$ cat config.mk
export PLATFORM = asap7
export DESIGN_NAME = cdc_hs_tx_ctrl_flat
export DESIGN_NICKNAME = d
export VERILOG_FILES = /design/src/rtl/cdc_hs_tx_ctrl_if.sv /design/src/rtl/cdc_hs_tx_ctrl.sv /design/src/flat_wrapper.sv
export SDC_FILE = /design/constraint.sdc
export NUM_CORES = 1
export LEC_CHECK = 0
export ABC_AREA = 1
export BUFFER_PORTS_ARGS = -buffer_cell BUFx2_ASAP7_75t_R
export CAP_MARGIN = 20
export CORE_MARGIN = 1
export CORE_UTILIZATION = 36
export CORNER = WC
export CTS_CLUSTER_SIZE = 24
export DETAILED_ROUTE_END_ITERATION = 12
export SLEW_MARGIN = 20
export SYNTH_ARGS = -nofsm -noshare
export SYNTH_HDL_FRONTEND = slang
export SYNTH_SLANG_ARGS = --single-unit
export TNS_END_PERCENT = 10
$ cat constraint.sdc
# times in ps, capacitances in fF
create_clock -name CLK -period 390 [get_ports CLK]
set_input_delay 19.5 -clock CLK [delete_from_list [all_inputs] [get_ports CLK]]
set_output_delay 19.5 -clock CLK [all_outputs]
set_load 5 [all_outputs]
$ cat src/rtl/cdc_hs_tx_ctrl_if.sv
// Handshake bundle for the cdc_hs_tx_ctrl transmit side.
//   SRC_DATA/SRC_VALID/SRC_READY : local requester word handshake
//   ACK_SYNC                     : destination acknowledge, already synchronized into CLK
//   ERR_CLR                      : clears the timeout error state
//   REQ/TX_DATA                  : registered four-phase request and data toward the destination
//   DONE/BUSY/TIMEOUT_ERR        : status
// Modport master is the environment side (requester + ack source), slave is the controller.
interface cdc_hs_tx_ctrl_if #(
  parameter int unsigned DATA_WIDTH = 8
);
  logic [DATA_WIDTH-1:0] SRC_DATA;
  logic                  SRC_VALID;
  logic                  SRC_READY;
  logic                  ACK_SYNC;
  logic                  ERR_CLR;
  logic                  REQ;
  logic [DATA_WIDTH-1:0] TX_DATA;
  logic                  DONE;
  logic                  BUSY;
  logic                  TIMEOUT_ERR;

  modport master (
    output SRC_DATA, SRC_VALID, ACK_SYNC, ERR_CLR,
    input  SRC_READY, REQ, TX_DATA, DONE, BUSY, TIMEOUT_ERR
  );

  modport slave (
    input  SRC_DATA, SRC_VALID, ACK_SYNC, ERR_CLR,
    output SRC_READY, REQ, TX_DATA, DONE, BUSY, TIMEOUT_ERR
  );
endinterface

$ cat src/rtl/cdc_hs_tx_ctrl.sv
// Four-phase request/acknowledge transmit controller for a clock-domain crossing.
// Accepts one word from a local requester, presents it on a registered TX_DATA bus with REQ,
// waits for ACK_SYNC to rise then fall, and pulses DONE. Each handshake phase is bounded by
// TIMEOUT_CYCLES (0 = unbounded); expiry parks the FSM in an error state until ERR_CLR.
// Ports:
//   CLK  - block clock, rising edge
//   RST  - asynchronous active-high reset
//   bus  - cdc_hs_tx_ctrl_if.slave (SRC_*, ACK_SYNC, ERR_CLR in; REQ, TX_DATA, status out)
module cdc_hs_tx_ctrl #(
  parameter int unsigned DATA_WIDTH     = 8,
  parameter int unsigned TIMEOUT_CYCLES = 255
) (
  input  logic                   CLK,
  input  logic                   RST,
  cdc_hs_tx_ctrl_if.slave        bus
);

  localparam bit          TimeoutEn = (TIMEOUT_CYCLES != 0);
  localparam int unsigned CntW      = TimeoutEn ? $clog2(TIMEOUT_CYCLES + 1) : 1;
  localparam logic [CntW-1:0] CntLast = TimeoutEn ? CntW'(TIMEOUT_CYCLES - 1) : '0;

  typedef enum logic [1:0] {
    StIdle,
    StReqHi,
    StReqLo,
    StErr
  } state_e;

  state_e                state_q, state_d;
  logic                  req_q, req_d;
  logic [DATA_WIDTH-1:0] tx_data_q, tx_data_d;
  logic                  done_q, done_d;
  logic [CntW-1:0]       cnt_q, cnt_d;
  logic                  accept;
  logic                  expired;

  // A stale-high ack from a previous transfer must drain before a new word is taken.
  assign bus.SRC_READY   = (state_q == StIdle) && !bus.ACK_SYNC;
  assign accept          = bus.SRC_VALID && bus.SRC_READY;
  assign expired         = TimeoutEn && (cnt_q == CntLast);

  assign bus.REQ         = req_q;
  assign bus.TX_DATA     = tx_data_q;
  assign bus.DONE        = done_q;
  assign bus.BUSY        = (state_q != StIdle);
  assign bus.TIMEOUT_ERR = (state_q == StErr);

  always_comb begin
    state_d   = state_q;
    req_d     = req_q;
    tx_data_d = tx_data_q;
    done_d    = 1'b0;
    // Any phase change clears the counter; staying in a phase increments it below.
    cnt_d     = '0;
    unique case (state_q)
      StIdle: begin
        if (accept) begin
          tx_data_d = bus.SRC_DATA;
          req_d     = 1'b1;
          state_d   = StReqHi;
        end
      end
      StReqHi: begin
        // Ack is tested first so it wins over a same-cycle expiry.
        if (bus.ACK_SYNC) begin
          req_d   = 1'b0;
          state_d = StReqLo;
        end else if (expired) begin
          req_d   = 1'b0;
          state_d = StErr;
        end else begin
          cnt_d = TimeoutEn ? cnt_q + 1'b1 : '0;
        end
      end
      StReqLo: begin
        if (!bus.ACK_SYNC) begin
          done_d  = 1'b1;
          state_d = StIdle;
        end else if (expired) begin
          req_d   = 1'b0;
          state_d = StErr;
        end else begin
          cnt_d = TimeoutEn ? cnt_q + 1'b1 : '0;
        end
      end
      StErr: begin
        if (bus.ERR_CLR && !bus.ACK_SYNC) begin
          state_d = StIdle;
        end
      end
      default: state_d = StIdle;
    endcase
  end

  always_ff @(posedge CLK or posedge RST) begin
    if (RST) begin
      state_q   <= StIdle;
      req_q     <= 1'b0;
      tx_data_q <= '0;
      done_q    <= 1'b0;
      cnt_q     <= '0;
    end else begin
      state_q   <= state_d;
      req_q     <= req_d;
      tx_data_q <= tx_data_d;
      done_q    <= done_d;
      cnt_q     <= cnt_d;
    end
  end

endmodule

$ cat src/flat_wrapper.sv
// flat-port wrapper written by rule: the top's interface ports become plain ports
module cdc_hs_tx_ctrl_flat 
#(
  parameter int unsigned DATA_WIDTH     = 8,
  parameter int unsigned TIMEOUT_CYCLES = 255
)
  (CLK, RST, bus_SRC_DATA, bus_SRC_VALID, bus_ACK_SYNC, bus_ERR_CLR, bus_SRC_READY, bus_REQ, bus_TX_DATA, bus_DONE, bus_BUSY, bus_TIMEOUT_ERR);
  cdc_hs_tx_ctrl_if #(.DATA_WIDTH(DATA_WIDTH)) bus_i ();
  input  logic CLK;
  input  logic RST;
  input wire logic [$bits(bus_i.SRC_DATA)-1:0] bus_SRC_DATA;
  input wire logic [$bits(bus_i.SRC_VALID)-1:0] bus_SRC_VALID;
  input wire logic [$bits(bus_i.ACK_SYNC)-1:0] bus_ACK_SYNC;
  input wire logic [$bits(bus_i.ERR_CLR)-1:0] bus_ERR_CLR;
  output wire logic [$bits(bus_i.SRC_READY)-1:0] bus_SRC_READY;
  output wire logic [$bits(bus_i.REQ)-1:0] bus_REQ;
  output wire logic [$bits(bus_i.TX_DATA)-1:0] bus_TX_DATA;
  output wire logic [$bits(bus_i.DONE)-1:0] bus_DONE;
  output wire logic [$bits(bus_i.BUSY)-1:0] bus_BUSY;
  output wire logic [$bits(bus_i.TIMEOUT_ERR)-1:0] bus_TIMEOUT_ERR;
  assign bus_i.SRC_DATA = bus_SRC_DATA;
  assign bus_i.SRC_VALID = bus_SRC_VALID;
  assign bus_i.ACK_SYNC = bus_ACK_SYNC;
  assign bus_i.ERR_CLR = bus_ERR_CLR;
  assign bus_SRC_READY = bus_i.SRC_READY;
  assign bus_REQ = bus_i.REQ;
  assign bus_TX_DATA = bus_i.TX_DATA;
  assign bus_DONE = bus_i.DONE;
  assign bus_BUSY = bus_i.BUSY;
  assign bus_TIMEOUT_ERR = bus_i.TIMEOUT_ERR;
  cdc_hs_tx_ctrl #(.DATA_WIDTH(DATA_WIDTH), .TIMEOUT_CYCLES(TIMEOUT_CYCLES)) u_core (.CLK(CLK), .RST(RST), .bus(bus_i));
endmodule
==> Word level (Yosys, flattened, before mapping) <==
Index checks and enable logic that the tools add are counted.
{ "word_totals": {"reg_bits": 20, "output_inout_bits": 13} }
{ "op_classes": {"n_addsub": 1, "eq_ne": 7, "mux": 17, "n_reduce_logical": 10} }
{ "op_table": {"columns": ["operator", "count"], "rows": [
  ["8-bit 2-to-1 mux", 3],
  ["8-bit case mux with 2 select lines", 1],
  ["2-bit 2-to-1 mux", 5],
  ["8-bit by 1-bit adder with 8-bit output (second input constant)", 1],
  ["8-bit equality test (second input constant)", 1],
  ["2-bit case mux with 4 select lines", 1],
  ["1-bit 2-to-1 mux", 6],
  ["2-bit equality test (second input constant)", 2],
  ["2-bit by 1-bit != test with 1-bit output (second input constant)", 2],
  ["2-bit AND reduction", 2],
  ["1-bit logical AND", 3],
  ["1-bit case mux with 3 select lines", 1],
  ["3-bit AND reduction", 1],
  ["3-bit nonzero test", 1],
  ["2-bit by 1-bit equality test with 1-bit output (second input constant)", 1],
  ["2-bit zero test", 1],
  ["2-bit != test (second input constant)", 1],
  ["2-bit nonzero test", 1],
  ["1-bit zero test", 1]
]} }

==> Depth between registers and ports, before layout <==
Gate-level depths: netlist of run 1.
{ "logic_depth": {"depth_word": 5, "depth_mapped": 7, "depth_no_buf": 6} }

==> Worst setup path before layout of run 1 <==
OpenSTA, ideal clock, no wires.
{ "synth_timing": {"path_type": "reg-to-reg", "start": "reg u_core.state_q[1]", "end": "reg u_core.req_q, in the netlist u_core.bus.REQ", "arrival_ps": 313.5, "slack_ps": 40.0, "path_stages_with_launch": 6, "n_path_buf": 0, "period_less_slack_ps": 350.0, "cell_sequence": "DFFASRHQNx1 NAND2x2 NOR2x2 NAND2x2 AND2x2 AOI21x1"} }
{ "synth_between": {"elab_chain_len": 5, "elab_cells_between_ends": 10, "cone_classes": "eq/ne: 4; mux: 1; reduce/logical: 5"} }
{ "synth_lines": {"columns": ["element", "line_no", "source"], "rows": [
  ["start, declared", "cdc_hs_tx_ctrl.sv:29", "state_e state_q, state_d;"],
  ["start signal, assigned", "cdc_hs_tx_ctrl.sv:97", "state_q <= StIdle;"],
  ["start signal, assigned", "cdc_hs_tx_ctrl.sv:103", "state_q <= state_d;"],
  ["2-bit zero test", "cdc_hs_tx_ctrl.sv:38", "assign bus.SRC_READY = (state_q == StIdle) && !bus.ACK_SYNC;"],
  ["1-bit logical AND", "cdc_hs_tx_ctrl.sv:38", null],
  ["named net bus_SRC_READY", "flat_wrapper.sv:15", "output wire logic [$bits(bus_i.SRC_READY)-1:0] bus_SRC_READY;"],
  ["1-bit logical AND", "cdc_hs_tx_ctrl.sv:39", "assign accept = bus.SRC_VALID && bus.SRC_READY;"],
  ["2-bit by 1-bit != test with 1-bit output (no line)", null, null],
  ["3-bit AND reduction (no line)", null, null],
  ["end signal, assigned", "cdc_hs_tx_ctrl.sv:104", "req_q <= req_d;"],
  ["end, declared", "cdc_hs_tx_ctrl.sv:30", "logic req_q, req_d;"]
]} }
The timed path passes the listed nets, and every way through them passes these cells.
A chain may end at the register's enable or synchronous reset.

==> Worst setup path in the final report of run 1 <==
{ "layout_timing": {"start": "reg u_core.state_q[0]", "end": "out bus_SRC_READY"} }
{ "layout_between": {"elab_chain_len": 2} }
{ "layout_lines": {"columns": ["element", "line_no"], "rows": [
  ["2-bit zero test", "cdc_hs_tx_ctrl.sv:38"],
  ["1-bit logical AND", "cdc_hs_tx_ctrl.sv:38"],
  ["end, declared", "flat_wrapper.sv:15"]
]} }
No other way between the ends.

==> impl_metrics.json, run 1 <==
{
  "cts_setup_buffers": 0,
  "grt_pass1_vias": 1115,
  "syn_avg_cell_area_sq_um": 0.138,
  "ys_warn_count": 1,
  "final_cell_mix": "BUFx2, INVx1, DFFASRHQNx1, TIEHIx1, NOR2x1",
  "mostFrequentLayoutCell": "BUFx2",
  "die_y_um": 8.64,
  "cp-end-kind": "output port",
  "grt_max_degree": 21,
  "setup_tns_ps": 0,
  "grt_usage_pct": 4.68,
  "hold_slack_ps": 4.62,
  "finalHoldViolations": 0,
  "cts-root-buf": "BUFx2",
  "period_minus_slack_ps": 376,
  "cp.arrival_ps": 357,
  "clock_latency_ps": 69,
  "ios": 26,
  "place_congestion": 0.497,
  "yosys.area_share.simple_pct": 30.0,
  "maxCapViolCount": 0,
  "die_area_sq_um": 74.7,
  "slew_viol_final": 0,
  "setup_viol": 0,
  "drcViolationCount": 0,
  "ir_drop_v": 0.00204,
  "cts.sinks": 20,
  "initial_core_util_pct": 37.2,
  "cts_tree": "built",
  "tightest_slew_ps": 137,
  "num_rows": 24,
  "clk_pin_slew_ps": 54,
  "drt-initial-drc-count": 8,
  "via_per_inst": 4.96,
  "routed_wl_um": 269,
  "clock_path_buffers": 2,
  "h-tree-depth": 1,
  "status": "completed",
  "vias": 1096,
  "core_sq_um": 42.7,
  "utilization_pct": 48.9,
  "p_per_area_mw_per_mm2": 9630,
  "synthCells": 115,
  "overflow": 0,
  "syn-cell-area_sq_um": 15.9,
  "rsz0062_at_grt": "no",
  "synthAdderAreaFrac_pct": 0,
  "synth-compound-area-share_pct": 11.2,
  "synth_comb_area_leader": "simple AND/OR/NAND/NOR gates",
  "fin_total_pwr_uw": 201,
  "synth_seq_area_share_pct": 47.8,
  "cts-buffers-inserted": 3,
  "hold_class": "in2reg",
  "fin_nets": 187,
  "worstSetupStartpointType": "flop",
  "first_pass_iters": 2,
  "syn2layout_area_growth_pct": 31.5,
  "drive_above_1_share_pct": 32.4,
  "p_leak_nw": 180,
  "grt_first_pass_wirelength_um": 455,
  "ys_seq_elements": 20,
  "dpl.hpwl_um": 208,
  "wl_per_cell_um": 1.22,
  "fmax_mhz": 2660,
  "period_share_pct": 96.5,
  "num_antenna_cells": 0,
  "portBuffers": 25,
  "critical_path_class": "reg2out",
  "yosys.cell_types.count": 20,
  "relSlewSlack_pct": 57.3,
  "clock-skew-final_ps": 6.19,
  "ant_nets": 0,
  "synth_xor_area_share_pct": 2.02,
  "crit_required_ps": 371,
  "cp_max_fo": 10,
  "die_x_um": 8.64
}
==> Yosys cell counts, drive strengths merged <==
| cell type | instances | share of area, % |
|---|---|---|
| INV | 24 | 6.8 |
| DFFASRHQN | 20 | 48 |
| NAND2 | 14 | 8.8 |
| NOR2 | 14 | 8.4 |
| AO21 | 11 | 6.1 |
| AND3 | 9 | 5.0 |
| AND2 | 5 | 2.8 |
| AOI21 | 4 | 2.9 |
| BUF | 3 | 1.9 |
| NOR3 | 3 | 3.0 |
| OAI21 | 3 | 2.2 |
| NAND3 | 2 | 2.0 |
| TIEHI | 1 | 0.28 |
| XNOR2 | 1 | 1.0 |
| XOR2 | 1 | 1.0 |
==> state kept, by name, summed over array words and instances (netlist names) <==
name                cells
u_core.cnt_q            8
u_core.bus.TX_DATA      8
u_core.state_q          2
u_core.bus.REQ          1
u_core.bus.DONE         1
==> report_power, final <==
group / internal, mW / total (mW) / switching (mW)
sequential: 0.0594 / 0.0693 / 0.00980
combinational: 0.0391 / 0.110 / 0.0706
clock: 0.00712 / 0.0219 / 0.0148
total: 0.106 / 0.201 / 0.0952
==> critical path: stages (launching register included) <==
cell         delay, ps
DFFASRHQNx1        144
NAND2x2             46
NOR2x2              42
BUFx2               54
==> per-layer routing <==
metal / global-route usage (%) / vias up / wire length, um
M4: 0.708 / 22 / 9
M5: 2.96 / 0 / 19
M6: 0 / 0 / 0
M7: 0 / - / 0
M2: 9.68 / 591 / 108
M3: 9.48 / 39 / 132
M1: - / 444 / -
==> final timing paths <==
kind                            slack [ps]  cells past startpoint             startpoint               endpoint
worst max-delay path                    14                      3      u_core.state_q[0]          bus_SRC_READY
worst min-delay path                     5                      3           bus_ACK_SYNC        u_core.bus.DONE
worst max register to register          38                      4      u_core.state_q[0]  u_core.bus.TX_DATA[1]
worst min register to register         101                      2  u_core.bus.TX_DATA[2]  u_core.bus.TX_DATA[2]
max in group asynchronous              325                      4                    RST        u_core.cnt_q[7]
min in group asynchronous               25                      4                    RST  u_core.bus.TX_DATA[0]
==> logic make-up (layout without fill, tap and decap cells) <==
| kind of cell | count (synthesis) | in the layout |
|---|---|---|
| and+or+nand+nor | 47 | 47 |
| other | 1 | 20 |
| xor gates and xnor gates | 2 | 2 |
| AOI/OAI and AO/OA | 18 | 18 |
| DFF | 20 | 20 |
| buffers and inverters | 27 | 66 |
==> per-stage QoR <==
step	setup slack, ps	std cells	instance area [sq um]
final	13.8	221	20.9
after global routing	3.07	221	20.9
after CTS	10.2	221	20.9
after detailed placement	42.7	205	19.7
after global placement	43.9	205	19.7
after floorplan	40.0	134	16.7
==> what timing repair did <==
item,CTS,global route
endpoints found under the hold margin,29,0
gates resized for setup,0,0
setup endpoints to repair,0,0
hold buffers,12,0
==> layout make-up <==
| cell class | count | area (sq um) |
|---|---|---|
| multi-input cells | 67 | 6.87 |
| clock inverters | 1 | 0.0729 |
| well taps | 48 | 1.40 |
| tie cells | 20 | 0.875 |
| inverters | 24 | 1.09 |
| flip-flops and latches | 20 | 7.58 |
| repair buffers | 38 | 2.77 |
| clock buffers | 3 | 0.219 |
| fillers | 231 | 21.8 |
Note: power is estimated with default switching activity, not from simulation.
==> inputs of run 2 (changes only) <==
==> constraint.sdc (replaced) <==
# times in ps, capacitances in fF
create_clock -name CLK -period 390 [get_ports CLK]
set_input_delay 78 -clock CLK [delete_from_list [all_inputs] [get_ports CLK]]
set_output_delay 78 -clock CLK [all_outputs]
set_load 5 [all_outputs]
==> impl_metrics.json, run 2 (synthesis results as in run 1) <==
{
  "die_y_um": 8.64,
  "wl_per_cell_um": 1.24,
  "num_antenna_cells": 0,
  "rr_endpoint": "u_core.cnt_q[3]",
  "reg2regPathDepth": 7,
  "grt_first_pass_wirelength_um": 440,
  "worstSetupStartpointType": "flop",
  "relSlewSlack_pct": 68.9,
  "p_leak_nw": 182,
  "r2r_slack_ps": 11,
  "clock_latency_ps": 68,
  "worst_path_max_delay_cell": "DFFASRHQNx1",
  "cts-buffers-inserted": 3,
  "grt_max_degree": 12,
  "clock_path_buffers": 2,
  "drive_above_1_share_pct": 30.4,
  "via_per_inst": 5.13,
  "period_minus_slack_ps": 379,
  "critical_path_class": "reg2reg",
  "cts-root-buf": "BUFx2",
  "core_sq_um": 42.7,
  "final_cell_mix": "BUFx2, INVx1, DFFASRHQNx1, TIEHIx1",
  "h-tree-depth": 1,
  "ant_nets": 0,
  "ctsHoldBuffers": 0,
  "setup_viol": 0,
  "cts_tree": "built",
  "drcViolationCount": 0,
  "path_cells": "BUFx3 -> BUFx3 -> NOR2x1 -> NAND2x1 -> NAND2x1 -> NAND2x2 -> AOI21x1",
  "wl_m4_um": 11,
  "fin_nets": 182,
  "portBuffers": 25,
  "die_area_sq_um": 74.7,
  "status": "completed",
  "fin_total_pwr_uw": 214,
  "ir_drop_v": 0.00178,
  "grt_usage_pct": 4.58,
  "grt_pass1_vias": 1043,
  "mostFrequentLayoutCell": "BUFx2",
  "wl_m3_um": 120,
  "r2r-start": "u_core.state_q[0]",
  "clk_pin_slew_ps": 53,
  "rsz0062_at_grt": "yes",
  "placed_area_sq_um": 19.9,
  "setup_tns_ps": 0,
  "hold_class": "in2async",
  "cp.arrival_ps": 418,
  "crit_required_ps": 429,
  "maxCapViolCount": 0,
  "place_congestion": 0.500,
  "cp-end-kind": "flop",
  "routed_wl_um": 267,
  "initial_core_util_pct": 37.2,
  "p_per_area_mw_per_mm2": 10300,
  "stdcell_area_sq_um": 20.8,
  "overflow": 0,
  "utilization_pct": 48.7,
  "drt-initial-drc-count": 8,
  "wl_m2_um": 112,
  "clock-skew-final_ps": 6.64,
  "dpl.hpwl_um": 211,
  "syn2layout_area_growth_pct": 30.9,
  "finalHoldViolations": 0,
  "period_share_pct": 97.3,
  "vias": 1107,
  "slew_viol_final": 0,
  "cp_max_fo": 8,
  "setup_ws_ps": 10.5,
  "fill_cells": 238,
  "ios": 26,
  "tightest_slew_ps": 99.6,
  "first_pass_iters": 2,
  "place_ws_ps": 41.0,
  "fmax_mhz": 2640,
  "die_x_um": 8.64,
  "num_rows": 24,
  "cts.sinks": 20,
  "cpPeakStageDelay_ps": 121
}
[run 2: where the power goes]
group          internal, mW  total, mW  leakage, nW  switching [mW]
combinational        0.0443      0.119          134          0.0747
sequential           0.0594     0.0675         41.4         0.00799
clock                0.0129     0.0271         6.13          0.0142
total                 0.117      0.214          182          0.0969
[run 2: layer usage]
layer | GRT usage, % | part of all wire, % | up-vias
M1 | - | - | 434
M6 | 0 | 0 | 0
M3 | 7.72 | 45 | 46
M2 | 10.4 | 42 | 605
M7 | 0 | 0 | -
M5 | 3.59 | 8.6 | 0
M4 | 1.09 | 4.1 | 22
[run 2: worst max-delay path by stage]
stage | from | endpoint | slack, ps | cells after the start
after global routing | u_core.state_q[0] | u_core.cnt_q[3] | -4 | 7
final | u_core.state_q[0] | u_core.cnt_q[3] | 11 | 7
after CTS | u_core.state_q[1] | bus_TIMEOUT_ERR | 3 | 3
after global placement | u_core.state_q[0] | bus_SRC_READY | 41 | 3
after detailed placement | u_core.state_q[0] | bus_SRC_READY | 41 | 3
after floorplan | u_core.state_q[1] | u_core.bus.REQ | 40 | 5
[run 2: through the flow]
stage / std cells / hold slack (ps)
finish: 216 / 19.6
global route: 216 / 16.9
CTS: 213 / 18.1
global placement: 205 / 102
detailed placement: 207 / 103
floorplan: 134 / 100
[run 2: layout make-up]
type	count	area, sq um	share of cell area, %
clock buffers	4	0.394	1.89
inverters	24	1.08	5.19
multi-input cells	67	6.93	33.3
flip-flops and latches	20	7.58	36.5
well taps	48	1.40	6.74
tie cells	20	0.875	4.21
repair buffers	33	2.52	12.1
[run 2: worst max-delay path, delay by kind of cell (launching register included)]
family	cells	cell delay, ps
AOI/OAI and AO/OA	1	29
buffers and inverters	2	81
DFF	1	121
and+or+nand+nor	4	119
[run 2: repair_timing]
item	CTS	global route
pin swaps	0	0
setup buffers	2	3
setup endpoints to repair	3	1
gates resized for setup	2	2
==> inputs of run 3 (changes only) <==
--- a/config.mk
+++ b/config.mk
@@ -13,6 +13,7 @@
 export CORNER = WC
 export CTS_CLUSTER_SIZE = 24
 export DETAILED_ROUTE_END_ITERATION = 12
+export RECOVER_POWER = 25
 export SLEW_MARGIN = 20
 export SYNTH_ARGS = -nofsm -noshare
 export SYNTH_HDL_FRONTEND = slang
==> impl_metrics.json, run 3 (synthesis results as in run 1) <==
{
  "hold_slack_ps": 17.9,
  "fin_nets": 182,
  "grt_first_pass_wirelength_um": 440,
  "setup_ws_ps": 10.5,
  "drcViolationCount": 0,
  "ir_drop_v": 0.00178,
  "wl_m2_um": 112,
  "finalHoldViolations": 0,
  "clk_pin_slew_ps": 53,
  "wl_m4_um": 11,
  "place_congestion": 0.500,
  "crit_family": "flip-flops",
  "clock_path_buffers": 2,
  "overflow": 0,
  "path_buf_inv": 2,
  "clock_latency_ps": 68,
  "die_y_um": 8.64,
  "slew_viol_final": 0,
  "ctsHoldBuffers": 0,
  "crit_required_ps": 429,
  "cp-end-kind": "flop",
  "drt-initial-drc-count": 8,
  "cpPeakStageDelay_ps": 121,
  "tightest_slew_ps": 93.0,
  "placed_area_sq_um": 19.9,
  "routed_wl_um": 267,
  "core_sq_um": 42.7,
  "path_cells": "BUFx3 -> BUFx3 -> NOR2x1 -> NAND2x1 -> NAND2x1 -> NAND2x2 -> AOI21x1",
  "worstSetupStartpointType": "flop",
  "cp.arrival_ps": 418,
  "cp_max_fo": 8,
  "mostFrequentLayoutCell": "BUFx2",
  "place_ws_ps": 41.0,
  "wl_m3_um": 120,
  "worst_path_max_delay_cell": "DFFASRHQNx1",
  "clock-skew-final_ps": 6.64,
  "wl_per_cell_um": 1.24,
  "num_antenna_cells": 0,
  "cts-root-buf": "BUFx2",
  "setup_tns_ps": 0,
  "period_minus_slack_ps": 379,
  "grt_usage_pct": 4.58,
  "status": "completed",
  "cts-buffers-inserted": 3,
  "dpl.hpwl_um": 211,
  "p_leak_nw": 181,
  "maxCapViolCount": 0,
  "cts_tree": "built",
  "vias": 1107,
  "relSlewSlack_pct": 70.9,
  "hold_class": "in2async",
  "fmax_mhz": 2640,
  "die_x_um": 8.64,
  "initial_core_util_pct": 37.2,
  "die_area_sq_um": 74.7,
  "period_share_pct": 97.3,
  "setup_viol": 0,
  "syn2layout_area_growth_pct": 30.6,
  "grt_max_degree": 12,
  "grt_pass1_vias": 1043,
  "h-tree-depth": 1,
  "critical_path_class": "reg2reg",
  "cts.sinks": 20,
  "first_pass_iters": 2,
  "final_cell_mix": "BUFx2, INVx1, DFFASRHQNx1, TIEHIx1",
  "stdcell_area_sq_um": 20.7,
  "via_per_inst": 5.13,
  "ant_nets": 0,
  "num_rows": 24,
  "drive_above_1_share_pct": 30.4,
  "ios": 26,
  "rsz0062_at_grt": "yes",
  "portBuffers": 25,
  "p_per_area_mw_per_mm2": 10300
}
[run 3: cell type report]
type                       instances  area, sq um
fill                             240         22.0
sequential                        20         7.58
multi-input combinational         67         6.93
timing repair buffer              33         2.48
tap                               48         1.40
inverter                          24         1.08
tie                               20        0.875
clock buffer                       4        0.394
[run 3: worst register-to-register path: cells and delay by family, from the launching register on]
kind	cells	stage delay (ps)
flip-flops	1	121
buffers and inverters	2	81
AND/OR/NAND/NOR	4	120
AO/OA/AOI/OAI	1	30
[run 3: metal layers]
metal	vias up	track usage [%]	share of wire, %
M7	-	0	0
M6	0	0	0
M5	0	3.59	8.6
M4	22	1.09	4.1
M3	46	7.72	45
M2	605	10.4	42
M1	434	-	-
[run 3: what timing repair did]
item | in CTS | in global routing
pin swaps | 0 | 0
setup endpoints to repair | 3 | 1
gates resized for setup | 2 | 2
setup buffers | 2 | 3
[run 3: worst paths after layout]
path / startpoint / end / slack (ps) / cells after the start
worst max-delay path: u_core.state_q[0] / u_core.cnt_q[3] / 11 / 7
worst min-delay path: RST / u_core.cnt_q[1] / 18 / 2
worst max register to register: u_core.state_q[0] / u_core.cnt_q[3] / 11 / 7
worst min register to register: u_core.bus.TX_DATA[2] / u_core.bus.TX_DATA[2] / 102 / 2
max in group asynchronous: RST / u_core.bus.TX_DATA[5] / 220 / 4
min in group CLK: bus_ERR_CLR / u_core.state_q[1] / 43 / 4
[run 3: report_power, final]
part           leakage, nW  total, mW  internal (mW)  switching (mW)
Clock                 6.13     0.0271         0.0129          0.0142
Combinational          133      0.119         0.0442          0.0747
Sequential            41.4     0.0675         0.0594         0.00799
[run 3: metrics by stage]
stage                     power [mW]  utilization [%]  cells
final                          0.214             48.6    216
after detailed placement       0.179             46.6    207
after global routing           0.222             48.6    216
after global placement         0.178             46.1    205
after CTS                      0.209             48.0    213
after floorplan                0.157                -    134
